==> config.mk <==
export PLATFORM = ihp-sg13g2
export DESIGN_NAME = sb_i2c_bus_master_flat
export DESIGN_NICKNAME = d
export VERILOG_FILES = /design/src/rtl/sb_i2c_bus_master_if.sv /design/src/rtl/sb_i2c_bus_master.sv /design/src/flat_wrapper.sv
export SDC_FILE = /design/constraint.sdc
export NUM_CORES = 1
export LEC_CHECK = 0
export BUFFER_PORTS_ARGS = -buffer_cell sg13g2_buf_4
export CAP_MARGIN = 20
export CORE_MARGIN = 24
export CORE_UTILIZATION = 44
export CTS_CLUSTER_DIAMETER = 200
export DETAILED_ROUTE_END_ITERATION = 8
export PLACE_DENSITY = 0.77
export SYNTH_ARGS = -nofsm -noshare
export SYNTH_HDL_FRONTEND = slang
export SYNTH_SLANG_ARGS = --single-unit
==> constraint.sdc <==
create_clock -name sbclki -period 0.8 [get_ports sbclki]
set_input_delay 0.12 -clock sbclki [delete_from_list [all_inputs] [get_ports sbclki]]
set_output_delay 0.12 -clock sbclki [all_outputs]
set_load 0.02 [all_outputs]
==> src/rtl/sb_i2c_bus_master_if.sv <==
// Command/response and system-bus signals for the I2C hard-block bus master.
// The master modport is the bus-master's own view; slave is the host/bus side.
interface sb_i2c_bus_master_if;
    logic       cmd_valid;
    logic       cmd_ready;
    logic       cmd_rw;
    logic [3:0] cmd_addr;
    logic [7:0] cmd_wdata;
    logic       rsp_valid;
    logic [7:0] rsp_rdata;
    logic       rsp_timeout;
    logic       sbrwi;
    logic       sbstbi;
    logic [7:0] sbadri;
    logic [7:0] sbdati;
    logic [7:0] sbdato;
    logic       sbacko;

    modport master (
        input  cmd_valid, cmd_rw, cmd_addr, cmd_wdata, sbdato, sbacko,
        output cmd_ready, rsp_valid, rsp_rdata, rsp_timeout,
               sbrwi, sbstbi, sbadri, sbdati
    );

    modport slave (
        output cmd_valid, cmd_rw, cmd_addr, cmd_wdata, sbdato, sbacko,
        input  cmd_ready, rsp_valid, rsp_rdata, rsp_timeout,
               sbrwi, sbstbi, sbadri, sbdati
    );
endinterface

==> src/rtl/sb_i2c_bus_master.sv <==
// Single-transfer system-bus master for the hard I2C block (IDLE/STROBE/DONE).
// Define SB_BUS_MASTER_TIMEOUT_EN to bound the wait for sbacko to TIMEOUT_CYCLES strobe cycles.
module sb_i2c_bus_master #(
    parameter logic [3:0]  BUS_ADDR74     = 4'b0001,
    parameter int unsigned TIMEOUT_CYCLES = 255
) (
    input  logic                      sbclki,
    input  logic                      rst,
    sb_i2c_bus_master_if.master       bus,
    output logic [1:0]                o_state
);
    typedef enum logic [1:0] {
        IDLE   = 2'd0,
        STROBE = 2'd1,
        DONE   = 2'd2
    } state_t;

    // Handshake: a command transfers on an edge where cmd_valid && cmd_ready;
    // rsp_valid is a one-cycle pulse with rsp_rdata/rsp_timeout valid alongside.

    if (TIMEOUT_CYCLES < 1 || TIMEOUT_CYCLES > 65535) begin : g_bad_timeout
        $error("TIMEOUT_CYCLES out of range 1..65535");
    end

    state_t     r_state;
    logic       r_sbstbi;
    logic       r_sbrwi;
    logic [7:0] r_sbadri;
    logic [7:0] r_sbdati;
    logic       r_rsp_valid;
    logic [7:0] r_rsp_rdata;
`ifdef SB_BUS_MASTER_TIMEOUT_EN
    localparam logic [15:0] TMO_LAST = 16'(TIMEOUT_CYCLES - 1);
    logic        r_rsp_timeout;
    logic [15:0] r_tmo_cnt;
`endif

    always_ff @(posedge sbclki) begin
        if (rst) begin
            r_state       <= IDLE;
            r_sbstbi      <= 1'b0;
            r_sbrwi       <= 1'b0;
            r_sbadri      <= 8'h00;
            r_sbdati      <= 8'h00;
            r_rsp_valid   <= 1'b0;
            r_rsp_rdata   <= 8'h00;
`ifdef SB_BUS_MASTER_TIMEOUT_EN
            r_rsp_timeout <= 1'b0;
            r_tmo_cnt     <= 16'h0000;
`endif
        end else begin
            r_rsp_valid <= 1'b0;
            case (r_state)
                IDLE: begin
                    if (bus.cmd_valid) begin
                        r_sbrwi   <= bus.cmd_rw;
                        r_sbadri  <= {BUS_ADDR74, bus.cmd_addr};
                        r_sbdati  <= bus.cmd_rw ? bus.cmd_wdata : 8'h00;
                        r_sbstbi  <= 1'b1;
                        r_state   <= STROBE;
`ifdef SB_BUS_MASTER_TIMEOUT_EN
                        r_tmo_cnt <= 16'h0000;
`endif
                    end
                end
                STROBE: begin
                    // An ack on the expiry edge takes priority over the timeout.
                    if (bus.sbacko) begin
                        r_sbstbi      <= 1'b0;
                        r_rsp_rdata   <= r_sbrwi ? 8'h00 : bus.sbdato;
                        r_rsp_valid   <= 1'b1;
                        r_state       <= DONE;
`ifdef SB_BUS_MASTER_TIMEOUT_EN
                        r_rsp_timeout <= 1'b0;
                    end else if (r_tmo_cnt == TMO_LAST) begin
                        r_sbstbi      <= 1'b0;
                        r_rsp_rdata   <= 8'h00;
                        r_rsp_timeout <= 1'b1;
                        r_rsp_valid   <= 1'b1;
                        r_state       <= DONE;
                    end else begin
                        r_tmo_cnt     <= r_tmo_cnt + 16'd1;
`endif
                    end
                end
                DONE:    r_state <= IDLE;
                default: r_state <= IDLE;
            endcase
        end
    end

    assign bus.cmd_ready = (r_state == IDLE) && !rst;
    assign bus.rsp_valid = r_rsp_valid;
    assign bus.rsp_rdata = r_rsp_rdata;
`ifdef SB_BUS_MASTER_TIMEOUT_EN
    assign bus.rsp_timeout = r_rsp_timeout;
`else
    assign bus.rsp_timeout = 1'b0;
`endif
    assign bus.sbrwi     = r_sbrwi;
    assign bus.sbstbi    = r_sbstbi;
    assign bus.sbadri    = r_sbadri;
    assign bus.sbdati    = r_sbdati;
    assign o_state       = r_state;
endmodule

==> src/flat_wrapper.sv <==
// flat-port wrapper written by rule: the top's interface ports become plain ports
module sb_i2c_bus_master_flat 
#(
    parameter logic [3:0]  BUS_ADDR74     = 4'b0001,
    parameter int unsigned TIMEOUT_CYCLES = 255
)
  (sbclki, rst, o_state, bus_cmd_valid, bus_cmd_rw, bus_cmd_addr, bus_cmd_wdata, bus_sbdato, bus_sbacko, bus_cmd_ready, bus_rsp_valid, bus_rsp_rdata, bus_rsp_timeout, bus_sbrwi, bus_sbstbi, bus_sbadri, bus_sbdati);
  sb_i2c_bus_master_if bus_i ();
  input  logic sbclki;
  input  logic rst;
  output logic [1:0] o_state;
  input wire logic [$bits(bus_i.cmd_valid)-1:0] bus_cmd_valid;
  input wire logic [$bits(bus_i.cmd_rw)-1:0] bus_cmd_rw;
  input wire logic [$bits(bus_i.cmd_addr)-1:0] bus_cmd_addr;
  input wire logic [$bits(bus_i.cmd_wdata)-1:0] bus_cmd_wdata;
  input wire logic [$bits(bus_i.sbdato)-1:0] bus_sbdato;
  input wire logic [$bits(bus_i.sbacko)-1:0] bus_sbacko;
  output wire logic [$bits(bus_i.cmd_ready)-1:0] bus_cmd_ready;
  output wire logic [$bits(bus_i.rsp_valid)-1:0] bus_rsp_valid;
  output wire logic [$bits(bus_i.rsp_rdata)-1:0] bus_rsp_rdata;
  output wire logic [$bits(bus_i.rsp_timeout)-1:0] bus_rsp_timeout;
  output wire logic [$bits(bus_i.sbrwi)-1:0] bus_sbrwi;
  output wire logic [$bits(bus_i.sbstbi)-1:0] bus_sbstbi;
  output wire logic [$bits(bus_i.sbadri)-1:0] bus_sbadri;
  output wire logic [$bits(bus_i.sbdati)-1:0] bus_sbdati;
  assign bus_i.cmd_valid = bus_cmd_valid;
  assign bus_i.cmd_rw = bus_cmd_rw;
  assign bus_i.cmd_addr = bus_cmd_addr;
  assign bus_i.cmd_wdata = bus_cmd_wdata;
  assign bus_i.sbdato = bus_sbdato;
  assign bus_i.sbacko = bus_sbacko;
  assign bus_cmd_ready = bus_i.cmd_ready;
  assign bus_rsp_valid = bus_i.rsp_valid;
  assign bus_rsp_rdata = bus_i.rsp_rdata;
  assign bus_rsp_timeout = bus_i.rsp_timeout;
  assign bus_sbrwi = bus_i.sbrwi;
  assign bus_sbstbi = bus_i.sbstbi;
  assign bus_sbadri = bus_i.sbadri;
  assign bus_sbdati = bus_i.sbdati;
  sb_i2c_bus_master #(.BUS_ADDR74(BUS_ADDR74), .TIMEOUT_CYCLES(TIMEOUT_CYCLES)) u_core (.sbclki(sbclki), .rst(rst), .bus(bus_i), .o_state(o_state));
endmodule
==> metrics.csv, run 1 <==
stage,metric,value,unit
cells_and_area,layout_commonest_cell,buf_4,
cells_and_area,post-route-util,0.7068,
floorplanning,dieArea,14240,sq um
setup_path,startpoint,u_core.o_state[0],
logic_synthesis,synth_cells,123,
cells_and_area,nNetsFinal,243,
sta,final.period_utilization,1.076,
setup_path,worstSetupPathType,register to register,
routing,drt.antenna.violating_nets,0,
global_routing,grt_usage,0.05433,
routing,vias_per_cell,5.101,
cells_and_area,syn_to_final_growth,52.59,%
logic_synthesis,synth_warnings,1,
setup_path,r2r_start,u_core.o_state[0],
clocking,clk_pin_slew,0.05,ns
setup_path,start_kind,register,
global_routing,grt_max_degree,9,
clocking,clockBufferDepth,2,
sta,worst_pin_slew,0.1317,ns
setup_path,arrival,0.94,ns
logic_synthesis,yosys.area.top_type,dfrbpq_1,
sta,drv_fanout,0,
clocking,root_buffer,buf_4,
logic_synthesis,ys_seq_area_frac,0.5689,
routing,first_pass_iters,4,
logic_synthesis,yosysUniqueCellTypes,23,
clocking,insertion_delay,0.19,ns
logic_synthesis,ys_ff_latch,26,
routing,remaining_drc_errors,0,
sta,postLayoutSetupSlackWorst,-0.06065,ns
sta,setup_viol,17,
logic_synthesis,avgSynthCellArea,18.20,sq um
clocking,cts_made_buffers,5,
place,preCtsSetupSlack,-0.01139,ns
sta,worst_hold_slack,0.09918,ns
clocking,cts-htree-levels,2,
floorplanning,n_tap_cell,0,
global_routing,antenna_found_initial,0,
place,numPortBuffers,51,
sta,slew_viol_final,0,
min_path,min_path_type,input pin to register,
routing,detail_route.wl_per_cell,25.47,um
power_and_ir_drop,cellLeakagePower,116.5,nW
setup_path,required,0.88,ns
floorplanning,coreArea,4834,sq um
sta,slew_headroom,0.9475,
job,max_cap_violations,0,
floorplanning,io_pins,56,
floorplanning,initial_utilization,0.4632,
sta,finClkSkew,0.003040,ns
power_and_ir_drop,p_per_area,814.6,nW/um^2
clocking,clock_sinks,26,
global_routing,grt_pass1_wl,8236,um
min_path,hold_start,rst,
clocking,cts_tree,built,
run_status,status,"finished, violations left",
setup_path,cp_max_fo,8,
cells_and_area,layout-drive-gt1-share,0.3624,
floorplanning,die_h,119.3,um
routing,routed_wl,5553,um
logic_synthesis,netlist_area,2239,sq um
sta,rsz0062_at_grt,yes,
power_and_ir_drop,peakVddDrop,4009,uV
global_routing,overflow,0,
floorplanning,num_rows,18,
logic_synthesis,yosysTopAreaCellShare,0.5689,
sta,max_freq,1.162,GHz
routing,num_vias,1112,
setup_path,cp-end-kind,register,
power_and_ir_drop,power,2.783,mW
sta,post-route-min-period,0.8607,ns
global_routing,grt_pass1_vias,1163,
routing,drt_iter0_drc,91,
sta,hold_viol,0,
logic_synthesis,synth_area_leaders,"dfrbpq_1 (57%), a21oi_1 (5.7%), o21ai_1 (5.7%)",
cells_and_area,diodes,0,
cells_and_area,final_cell_mix,"buf_4 (58), tiehi (26), dfrbpq_1 (24), o21ai_1 (14), a21oi_1 (14)",
place,gp_congestion,0.5247,
place,hpwlAfterDp,4524,um
floorplanning,die_w,119.3,um
run_status,violations,negative setup slack,
## path summary, 6_finish.rpt
path,end,slack [ns],cells past startpoint
worst min-delay path,u_core.o_state[0],0.1,2
worst max register to register,u_core.bus.rsp_rdata[4],-0.06,5
worst max-delay path,u_core.bus.rsp_rdata[4],-0.06,5
worst min register to register,u_core.bus.sbadri[4],0.30,2
## cells in the mapped netlist
library cell and count:
a21oi_1 14, buf_8 2, o21ai_1 14, tielo 1, and2_1 9, dfrbpq_1 26
buf_1 8, nor2b_2 1, nor4_1 1, buf_2 2, a21o_1 8, nand2b_1 1
nand4_1 8, inv_1 1, nand2_2 1, buf_4 3, nor4_2 1, tiehi 1
nand3_1 5, nor2b_1 8, nor3_1 4, nor2_1 3, nand3b_1 1
## worst max-delay path, stage by stage (launching register included)
cell and delay [ns]:
dfrbpq_2 0.22, buf_2 0.10, nand3b_1 0.11, buf_4 0.12, and2_1 0.08, a21o_1 0.10
## kinds of logic after synthesis
group | after synthesis | share of synthesized area
AOI/OAI and AO/OA | 36 | 0.1588
buffers and inverters | 16 | 0.07699
DFF | 26 | 0.5689
other | 2 | 0.006483
and+or+nand+nor | 43 | 0.1888
## what timing repair did
item / 4_1_cts / 5_1_grt
setup buffers: 5 / 1
pin swaps: 2 / 13
resized for setup: 6 / 9
setup endpoints to repair: 10 / 24
hold buffers: 0 / 0
## where the power goes
part / internal, mW / switching [mW] / total (mW)
clock network: 0.239 / 0.275 / 0.514
logic: 0.218 / 0.193 / 0.411
registers: 1.83 / 0.0266 / 1.86
## metal layers
metal   track usage  routed length (um)
Metal5            0                   7
Metal4            0                  60
Metal3      0.07018                2000
Metal2       0.1581                3484
## stage by stage
step | instances | cell area (sq um) | setup TNS, ns
final | 218 | 3417 | -0.5536
after global routing | 218 | 3417 | -1.711
after CTS | 217 | 3351 | -0.6318
after detailed placement | 205 | 3195 | -0.03057
after global placement | 205 | 3195 | 0
after floorplan | 151 | 2462 | -0.4347
## final cells by class
type / count / area (sq um)
fill: 227 / 1417
sequential: 26 / 1277
timing repair buffer: 75 / 1040
multi-input combinational: 79 / 791.1
tie: 30 / 217.7
clock buffer: 5 / 72.58
clock inverter: 2 / 10.89
inverter: 1 / 7.258
## registers in the layout, indices dropped and copies added, names as in the netlist
signal,count
u_core.bus.sbstbi,1
u_core.bus.sbdati,8
u_core.bus.sbadri,5
u_core.bus.sbrwi,1
u_core.bus.rsp_valid,1
u_core.o_state,2
u_core.bus.rsp_rdata,8
Note: power is estimated with default switching activity, not from simulation.
==> run 2, diff against run 1 <==
--- a/config.mk
+++ b/config.mk
@@ -5,6 +5,7 @@
 export SDC_FILE = /design/constraint.sdc
 export NUM_CORES = 1
 export LEC_CHECK = 0
+export ABC_AREA = 1
 export BUFFER_PORTS_ARGS = -buffer_cell sg13g2_buf_4
 export CAP_MARGIN = 20
 export CORE_MARGIN = 24
==> metrics.csv, run 2 <==
stage,metric,value,unit,change
routing,drt.antenna.violating_nets,0,,unchanged
routing,drt_iter0_drc,62,,-32%
setup_path,arrival,0.92,ns,-0.02 ns
clocking,cts_made_buffers,5,,unchanged
setup_path,cp-end-kind,register,,
routing,vias_per_cell,4.736,,-7.2%
sta,finClkSkew,0.003342,ns,+0.0003020 ns
cells_and_area,fillerInstances,229,,+0.88%
floorplanning,n_tap_cell,0,,unchanged
clocking,clockBufferDepth,2,,unchanged
sta,postLayoutSetupSlackWorst,-0.04068,ns,+0.01997 ns
sta,max_freq,1.190,GHz,+2.4%
routing,remaining_drc_errors,0,,unchanged
min_path,worstHoldEndpoint,u_core.bus.sbadri[3],,
cells_and_area,final_cells,235,,+7.8%
floorplanning,coreArea,4801,sq um,-0.68%
routing,routed_wl,5537,um,-0.29%
clocking,ctsHoldBuffers,0,,unchanged
sta,worst_pin_slew,0.1751,ns,+0.04333 ns
logic_synthesis,ys_seq_area_frac,0.5787,,+0.009849
clocking,cts-htree-levels,2,,unchanged
logic_synthesis,synthFlopType,dfrbpq_1,,
place,gp_congestion,0.5446,,+3.8%
setup_path,cp_max_fo,5,,-3
cells_and_area,syn_to_final_growth,57.79,%,
cells_and_area,nNetsFinal,260,,+7.0%
routing,detail_route.wl_per_cell,23.56,um,-7.5%
global_routing,grt_pass1_vias,1171,,+0.69%
global_routing,grt_max_degree,9,,unchanged
run_status,violations,negative setup slack,,
global_routing,grt_pass1_wl,8143,um,-1.1%
run_status,status,"finished, violations left",,
logic_synthesis,yosysTopAreaCellShare,0.5787,,+0.009849
cells_and_area,post-route-util,0.7234,,+0.01652
setup_path,r2r_start,u_core.o_state[1],,
floorplanning,die_w,118.7,um,-0.51%
place,hpwlAfterDp,4529,um,+0.11%
min_path,hold_start,bus_cmd_addr[3],,
setup_path,required,0.88,ns,about the same
job,max_cap_violations,0,,unchanged
setup_path,start_kind,register,,
cells_and_area,layout-drive-gt1-share,0.4426,,+0.08017
sta,setup_viol,8,,-9
sta,drv_fanout,0,,unchanged
cells_and_area,diodes,0,,unchanged
place,preCtsSetupSlack,-0.03320,ns,-0.02181 ns
place,numPortBuffers,51,,unchanged
routing,first_pass_iters,4,,unchanged
setup_path,r2r_end,u_core.bus.rsp_rdata[6],,
setup_path,worstSetupPathType,register to register,,
routing,wl_metal4,49,um,-18%
routing,wirelength_metal2,3597,um,+3.2%
sta,post-route-min-period,0.8407,ns,-0.01997 ns
sta,slew_viol_final,0,,unchanged
clocking,clock_sinks,26,,unchanged
sta,slew_headroom,0.9302,,-0.01728
logic_synthesis,yosysUniqueCellTypes,18,,-22%
logic_synthesis,synth_common_cells,"nand2_1 (50), dfrbpq_1 (26), a21oi_1 (16)",,
setup_path,reg2regPathDepth,6,,+1
floorplanning,die_h,118.7,um,-0.51%
routing,wl_metal3,1890,um,-5.5%
global_routing,antenna_found_initial,0,,unchanged
sta,final.period_utilization,1.051,,-0.02496
place,dp.cells,224,,+9.3%
clocking,root_buffer,buf_4,,
clocking,insertion_delay,0.19,ns,about the same
power_and_ir_drop,peakVddDrop,5140,uV,+28%
power_and_ir_drop,cellLeakagePower,109.4,nW,-6.1%
clocking,cts_tree,built,,
logic_synthesis,synth_area_leaders,"dfrbpq_1 (58%), nand2_1 (16%), a21oi_1 (6.6%)",,
global_routing,grt_usage,0.05362,,-0.0007087
logic_synthesis,yosys.area.top_type,dfrbpq_1,,
floorplanning,num_rows,18,,unchanged
sta,hold_viol,0,,unchanged
logic_synthesis,synth_cells,142,,+15%
power_and_ir_drop,p_per_area,792.6,nW/um^2,-2.7%
min_path,min_path_type,input pin to register,,
floorplanning,io_pins,56,,unchanged
logic_synthesis,avgSynthCellArea,15.50,sq um,-15%
global_routing,overflow,0,,unchanged
logic_synthesis,synth_most_common_cell,nand2_1,,
sta,rsz0062_at_grt,yes,,
floorplanning,dieArea,14100,sq um,-1.0%
min_path,hold_path_depth,3,,+1
cells_and_area,layout_commonest_cell,buf_4,,
cells_and_area,final_cell_mix,"buf_4 (57), nand2_1 (27), tiehi (26), nand2_2 (24), dfrbpq_1 (24)",,
logic_synthesis,ys_ff_latch,26,,unchanged
setup_path,reg2reg_slack,-0.04,ns,+0.02 ns
clocking,clk_pin_slew,0.05,ns,about the same
logic_synthesis,synth_warnings,1,,unchanged
logic_synthesis,netlist_area,2201,sq um,-1.7%
floorplanning,initial_utilization,0.4584,,-0.004785
routing,num_vias,1113,,+0.090%
## run 2: cell count changes after synthesis, sizes merged, moves of 4 or more
cell,before,now
a21o,8,0
and2,9,0
buf,15,11
inv,1,12
nand2,1,51
nand3,5,10
nand4,8,0
o21ai,14,0
## run 2: logic make-up (layout without fill, tap and decap cells)
family / Yosys count / count (layout) / share of synthesized area
AOI/OAI and AO/OA: 16 / 16 / 0.06595
buffers and inverters: 23 / 88 / 0.07420
DFF: 26 / 26 / 0.5787
other: 2 / 30 / 0.006595
and+or+nand+nor: 75 / 75 / 0.2745
## run 2: power breakdown
group	total [mW]	switching (mW)	internal, mW
sequential	1.86	0.0279	1.83
clock	0.504	0.265	0.238
combinational	0.392	0.198	0.194
## run 2: how the worst max path moves through the flow
stage | to | from | cells after the start
5_1_grt | u_core.bus.rsp_rdata[6] | u_core.o_state[1] | 6
3_3_place_gp | u_core.bus.rsp_rdata[6] | u_core.o_state[0] | 5
6_report | u_core.bus.rsp_rdata[6] | u_core.o_state[1] | 6
3_5_place_dp | u_core.bus.rsp_rdata[3] | u_core.o_state[0] | 5
4_1_cts | u_core.bus.rsp_rdata[3] | u_core.o_state[1] | 6
2_1_floorplan | u_core.bus.sbadri[0] | u_core.o_state[1] | 5
## run 2: final cells by class
cell class	instances	area [sq um]	share of cell area
Clock buffer	5	72.58	0.02090
Clock inverter	2	10.89	0.003135
Inverter	12	70.76	0.02038
Multi-Input combinational cell	91	889.1	0.2560
Sequential cell	26	1277	0.3678
Tie cell	30	217.7	0.06270
Timing Repair Buffer	69	934.4	0.2691
## run 2: metal layers
| layer | GRT usage | share of wire | vias to the layer above |
|---|---|---|---|
| Metal5 | 0 | 0 | - |
| Metal4 | 0 | 0.0088 | 0 |
| Metal3 | 0.06942 | 0.34 | 6 |
| Metal2 | 0.1558 | 0.65 | 491 |
| Metal1 | - | - | 616 |
## run 2: repair_timing
action	in CTS	in global routing
resized for setup	9	33
pin swaps	1	4
setup buffers	2	3
endpoints found under the setup margin	11	19
## run 2: per-stage QoR
step                      cell area, sq um  TNS (ns)  total power, mW  hold WS (ns)
after global routing                  3473   -0.5750            2.855       0.08626
final                                 3473   -0.1644            2.752       0.09415
after global placement                3177         0            2.203        0.2890
after floorplan                       2404         0            2.029        0.2076
after CTS                             3308  -0.04524            2.719        0.1070
after detailed placement              3177   -0.2051            2.215        0.2934
## run 2: critical path: stages (launching register included)
cell,delay (ns)
dfrbpq_2,0.23
inv_4,0.03
nand3_1,0.14
nor2_2,0.12
buf_2,0.11
nand2_2,0.06
nand2_2,0.03
==> run 3, diff against run 2 <==
--- a/config.mk
+++ b/config.mk
@@ -9,10 +9,10 @@
 export BUFFER_PORTS_ARGS = -buffer_cell sg13g2_buf_4
 export CAP_MARGIN = 20
 export CORE_MARGIN = 24
-export CORE_UTILIZATION = 44
+export CORE_UTILIZATION = 48
 export CTS_CLUSTER_DIAMETER = 200
 export DETAILED_ROUTE_END_ITERATION = 8
-export PLACE_DENSITY = 0.77
+export PLACE_DENSITY = 0.8
 export SYNTH_ARGS = -nofsm -noshare
 export SYNTH_HDL_FRONTEND = slang
 export SYNTH_SLANG_ARGS = --single-unit
==> constraint.sdc (replaced) <==
create_clock -name sbclki -period 0.94 [get_ports sbclki]
set_input_delay 0.141 -clock sbclki [delete_from_list [all_inputs] [get_ports sbclki]]
set_output_delay 0.141 -clock sbclki [all_outputs]
set_load 0.02 [all_outputs]
==> metrics.csv, run 3 (synthesis gave the netlist of run 2 again) <==
stage,metric,value,unit,change
setup_path,arrival,0.72,ns,-0.20 ns
place,gp_congestion,0.5386,,-1.1%
cells_and_area,layout_commonest_cell,buf_4,,
global_routing,grt_max_degree,9,,unchanged
floorplanning,die_h,115.7,um,-2.5%
routing,remaining_drc_errors,0,,unchanged
global_routing,grt_use_metal3,0.07309,,+0.003665
power_and_ir_drop,cellLeakagePower,88.68,nW,-19%
floorplanning,initial_utilization,0.5060,,+0.04762
sta,finClkSkew,0.01070,ns,+0.007361 ns
clocking,cts-htree-levels,2,,unchanged
routing,num_vias,1053,,-5.4%
floorplanning,io_pins,56,,unchanged
clocking,insertion_delay,0.20,ns,about the same
global_routing,grt_use_metal4,0,,unchanged
setup_path,cp_slowest_cell,dfrbpq_2,,
setup_path,cp_max_fo,5,,unchanged
place,hpwlAfterDp,4343,um,-4.1%
global_routing,grt_pass1_vias,1093,,-6.7%
routing,routed_wl,5017,um,-9.4%
setup_path,worstSetupPathType,register to output port,,
routing,first_pass_iters,4,,unchanged
sta,max_freq,1.158,GHz,
sta,drv_fanout,0,,unchanged
cells_and_area,syn_to_final_growth,46.25,%,
floorplanning,coreArea,4349,sq um,-9.4%
setup_path,max_stage_delay,0.24,ns,about the same
job,max_cap_violations,0,,unchanged
sta,setup_viol,0,,-8
run_status,status,finished clean,,
place,numPortBuffers,51,,unchanged
floorplanning,dieArea,13390,sq um,-5.0%
setup_path,critical_path.cell_chain,nor3_1 -> buf_4,,
cells_and_area,layout-drive-gt1-share,0.2857,,-0.1568
cells_and_area,seq_area,1277,sq um,unchanged
clocking,clockBufferDepth,2,,unchanged
clocking,cts_tree,built,,
routing,detail_route.wl_per_cell,21.72,um,-7.8%
floorplanning,num_rows,17,,-1
global_routing,metal2_usage,0.1474,,-0.008408
setup_path,critPathBufInv,1,,-1
cells_and_area,final_cell_mix,"buf_4 (51), nand2_1 (50), tiehi (26), dfrbpq_1 (24), a21oi_1 (16)",,
power_and_ir_drop,power,2.178,mW,-21%
routing,vias_per_cell,4.558,,-3.8%
power_and_ir_drop,p_per_area,676.7,nW/um^2,-15%
global_routing,antenna_found_initial,0,,unchanged
sta,post-route-min-period,0.8639,ns,
floorplanning,n_tap_cell,0,,unchanged
clocking,ctsHoldBuffers,0,,unchanged
routing,drt.antenna.violating_nets,0,,unchanged
setup_path,required,0.80,ns,-0.08 ns
global_routing,overflow,0,,unchanged
setup_path,cp-end-kind,output port,,
sta,worst_pin_slew,0.1584,ns,-0.01663 ns
clocking,root_buffer,buf_2,,
clocking,clock_sinks,26,,unchanged
min_path,min_path_type,input pin to register,,
clocking,cts_made_buffers,5,,unchanged
setup_path,start_kind,register,,
clocking,clk_pin_slew,0.08,ns,+0.03 ns
cells_and_area,fillerInstances,225,,-1.7%
cells_and_area,multiInputGateArea,749.3,sq um,-16%
global_routing,top_usage_layer,Metal2,,
power_and_ir_drop,peakVddDrop,6704,uV,+30%
routing,drt_iter0_drc,93,,+50%
sta,slew_headroom,0.9368,,+0.006633
cells_and_area,nNetsFinal,256,,-1.5%
cells_and_area,post-route-util,0.7401,,+0.01674
sta,final.period_utilization,0.9191,,
setup_path,path_delay_family,flip-flops,,
global_routing,grt_usage,0.05281,,-0.0008115
sta,hold_viol,0,,unchanged
global_routing,grt_pass1_wl,7567,um,-7.1%
sta,slew_viol_final,0,,unchanged
floorplanning,die_w,115.7,um,-2.5%
cells_and_area,diodes,0,,unchanged
==> run 3: cell types whose count changed in the layout (fill, tap and decap cells not counted), sizes merged <==
cell	previous run	this run
buf	74	70
==> run 3: where the power goes <==
group | total, mW | switching [mW] | internal [mW]
Sequential | 1.57 | 0.0216 | 1.54
Clock | 0.332 | 0.218 | 0.114
Combinational | 0.280 | 0.142 | 0.138
Total | 2.18 | 0.382 | 1.80
==> run 3: per-layer routing <==
metal / up-vias / share of wire / routed length [um]
Metal5: - / 0 / 0
Metal4: 0 / 0.021 / 104
Metal3: 16 / 0.39 / 1945
Metal2: 432 / 0.59 / 2967
Metal1: 605 / - / -
==> run 3: per-stage QoR <==
stage | instance area, sq um | cells | setup WS (ns) | setup TNS, ns | hold slack (ns)
global route | 3219 | 231 | -0.004265 | -0.007612 | 0.05122
finish | 3219 | 231 | 0.07609 | 0 | 0.08781
detailed placement | 3143 | 222 | 0.05841 | 0 | 0.2916
global placement | 3143 | 222 | 0.1252 | 0 | 0.2934
floorplan | 2404 | 170 | 0.1617 | 0 | 0.2286
CTS | 3199 | 229 | 0.03013 | 0 | 0.07434
==> run 3: area by class of cell <==
| class | instances | share of cell area |
|---|---|---|
| Clock inverter | 2 | 0.003382 |
| Tie cell | 30 | 0.06764 |
| Clock buffer | 5 | 0.01409 |
| Timing Repair Buffer | 65 | 0.2632 |
| Inverter | 12 | 0.02198 |
| Multi-Input combinational cell | 91 | 0.2328 |
| Sequential cell | 26 | 0.3968 |
==> run 3: repair_timing <==
item	CTS	global route
setup buffers	0	2
hold endpoints to repair	0	0
resized for setup	0	3
endpoints found under the setup margin	0	21
==> run 3: path summary, 6_finish.rpt <==
path | end | start | cells after the start | slack (ns)
setup reg to reg | u_core.bus.rsp_rdata[6] | u_core.o_state[1] | 7 | 0.08
hold reg to reg | u_core.bus.rsp_rdata[1] | u_core.bus.rsp_rdata[1] | 2 | 0.31
setup / recovery | bus_cmd_ready | u_core.o_state[1] | 2 | 0.08
hold / removal | u_core.o_state[1] | rst | 2 | 0.09
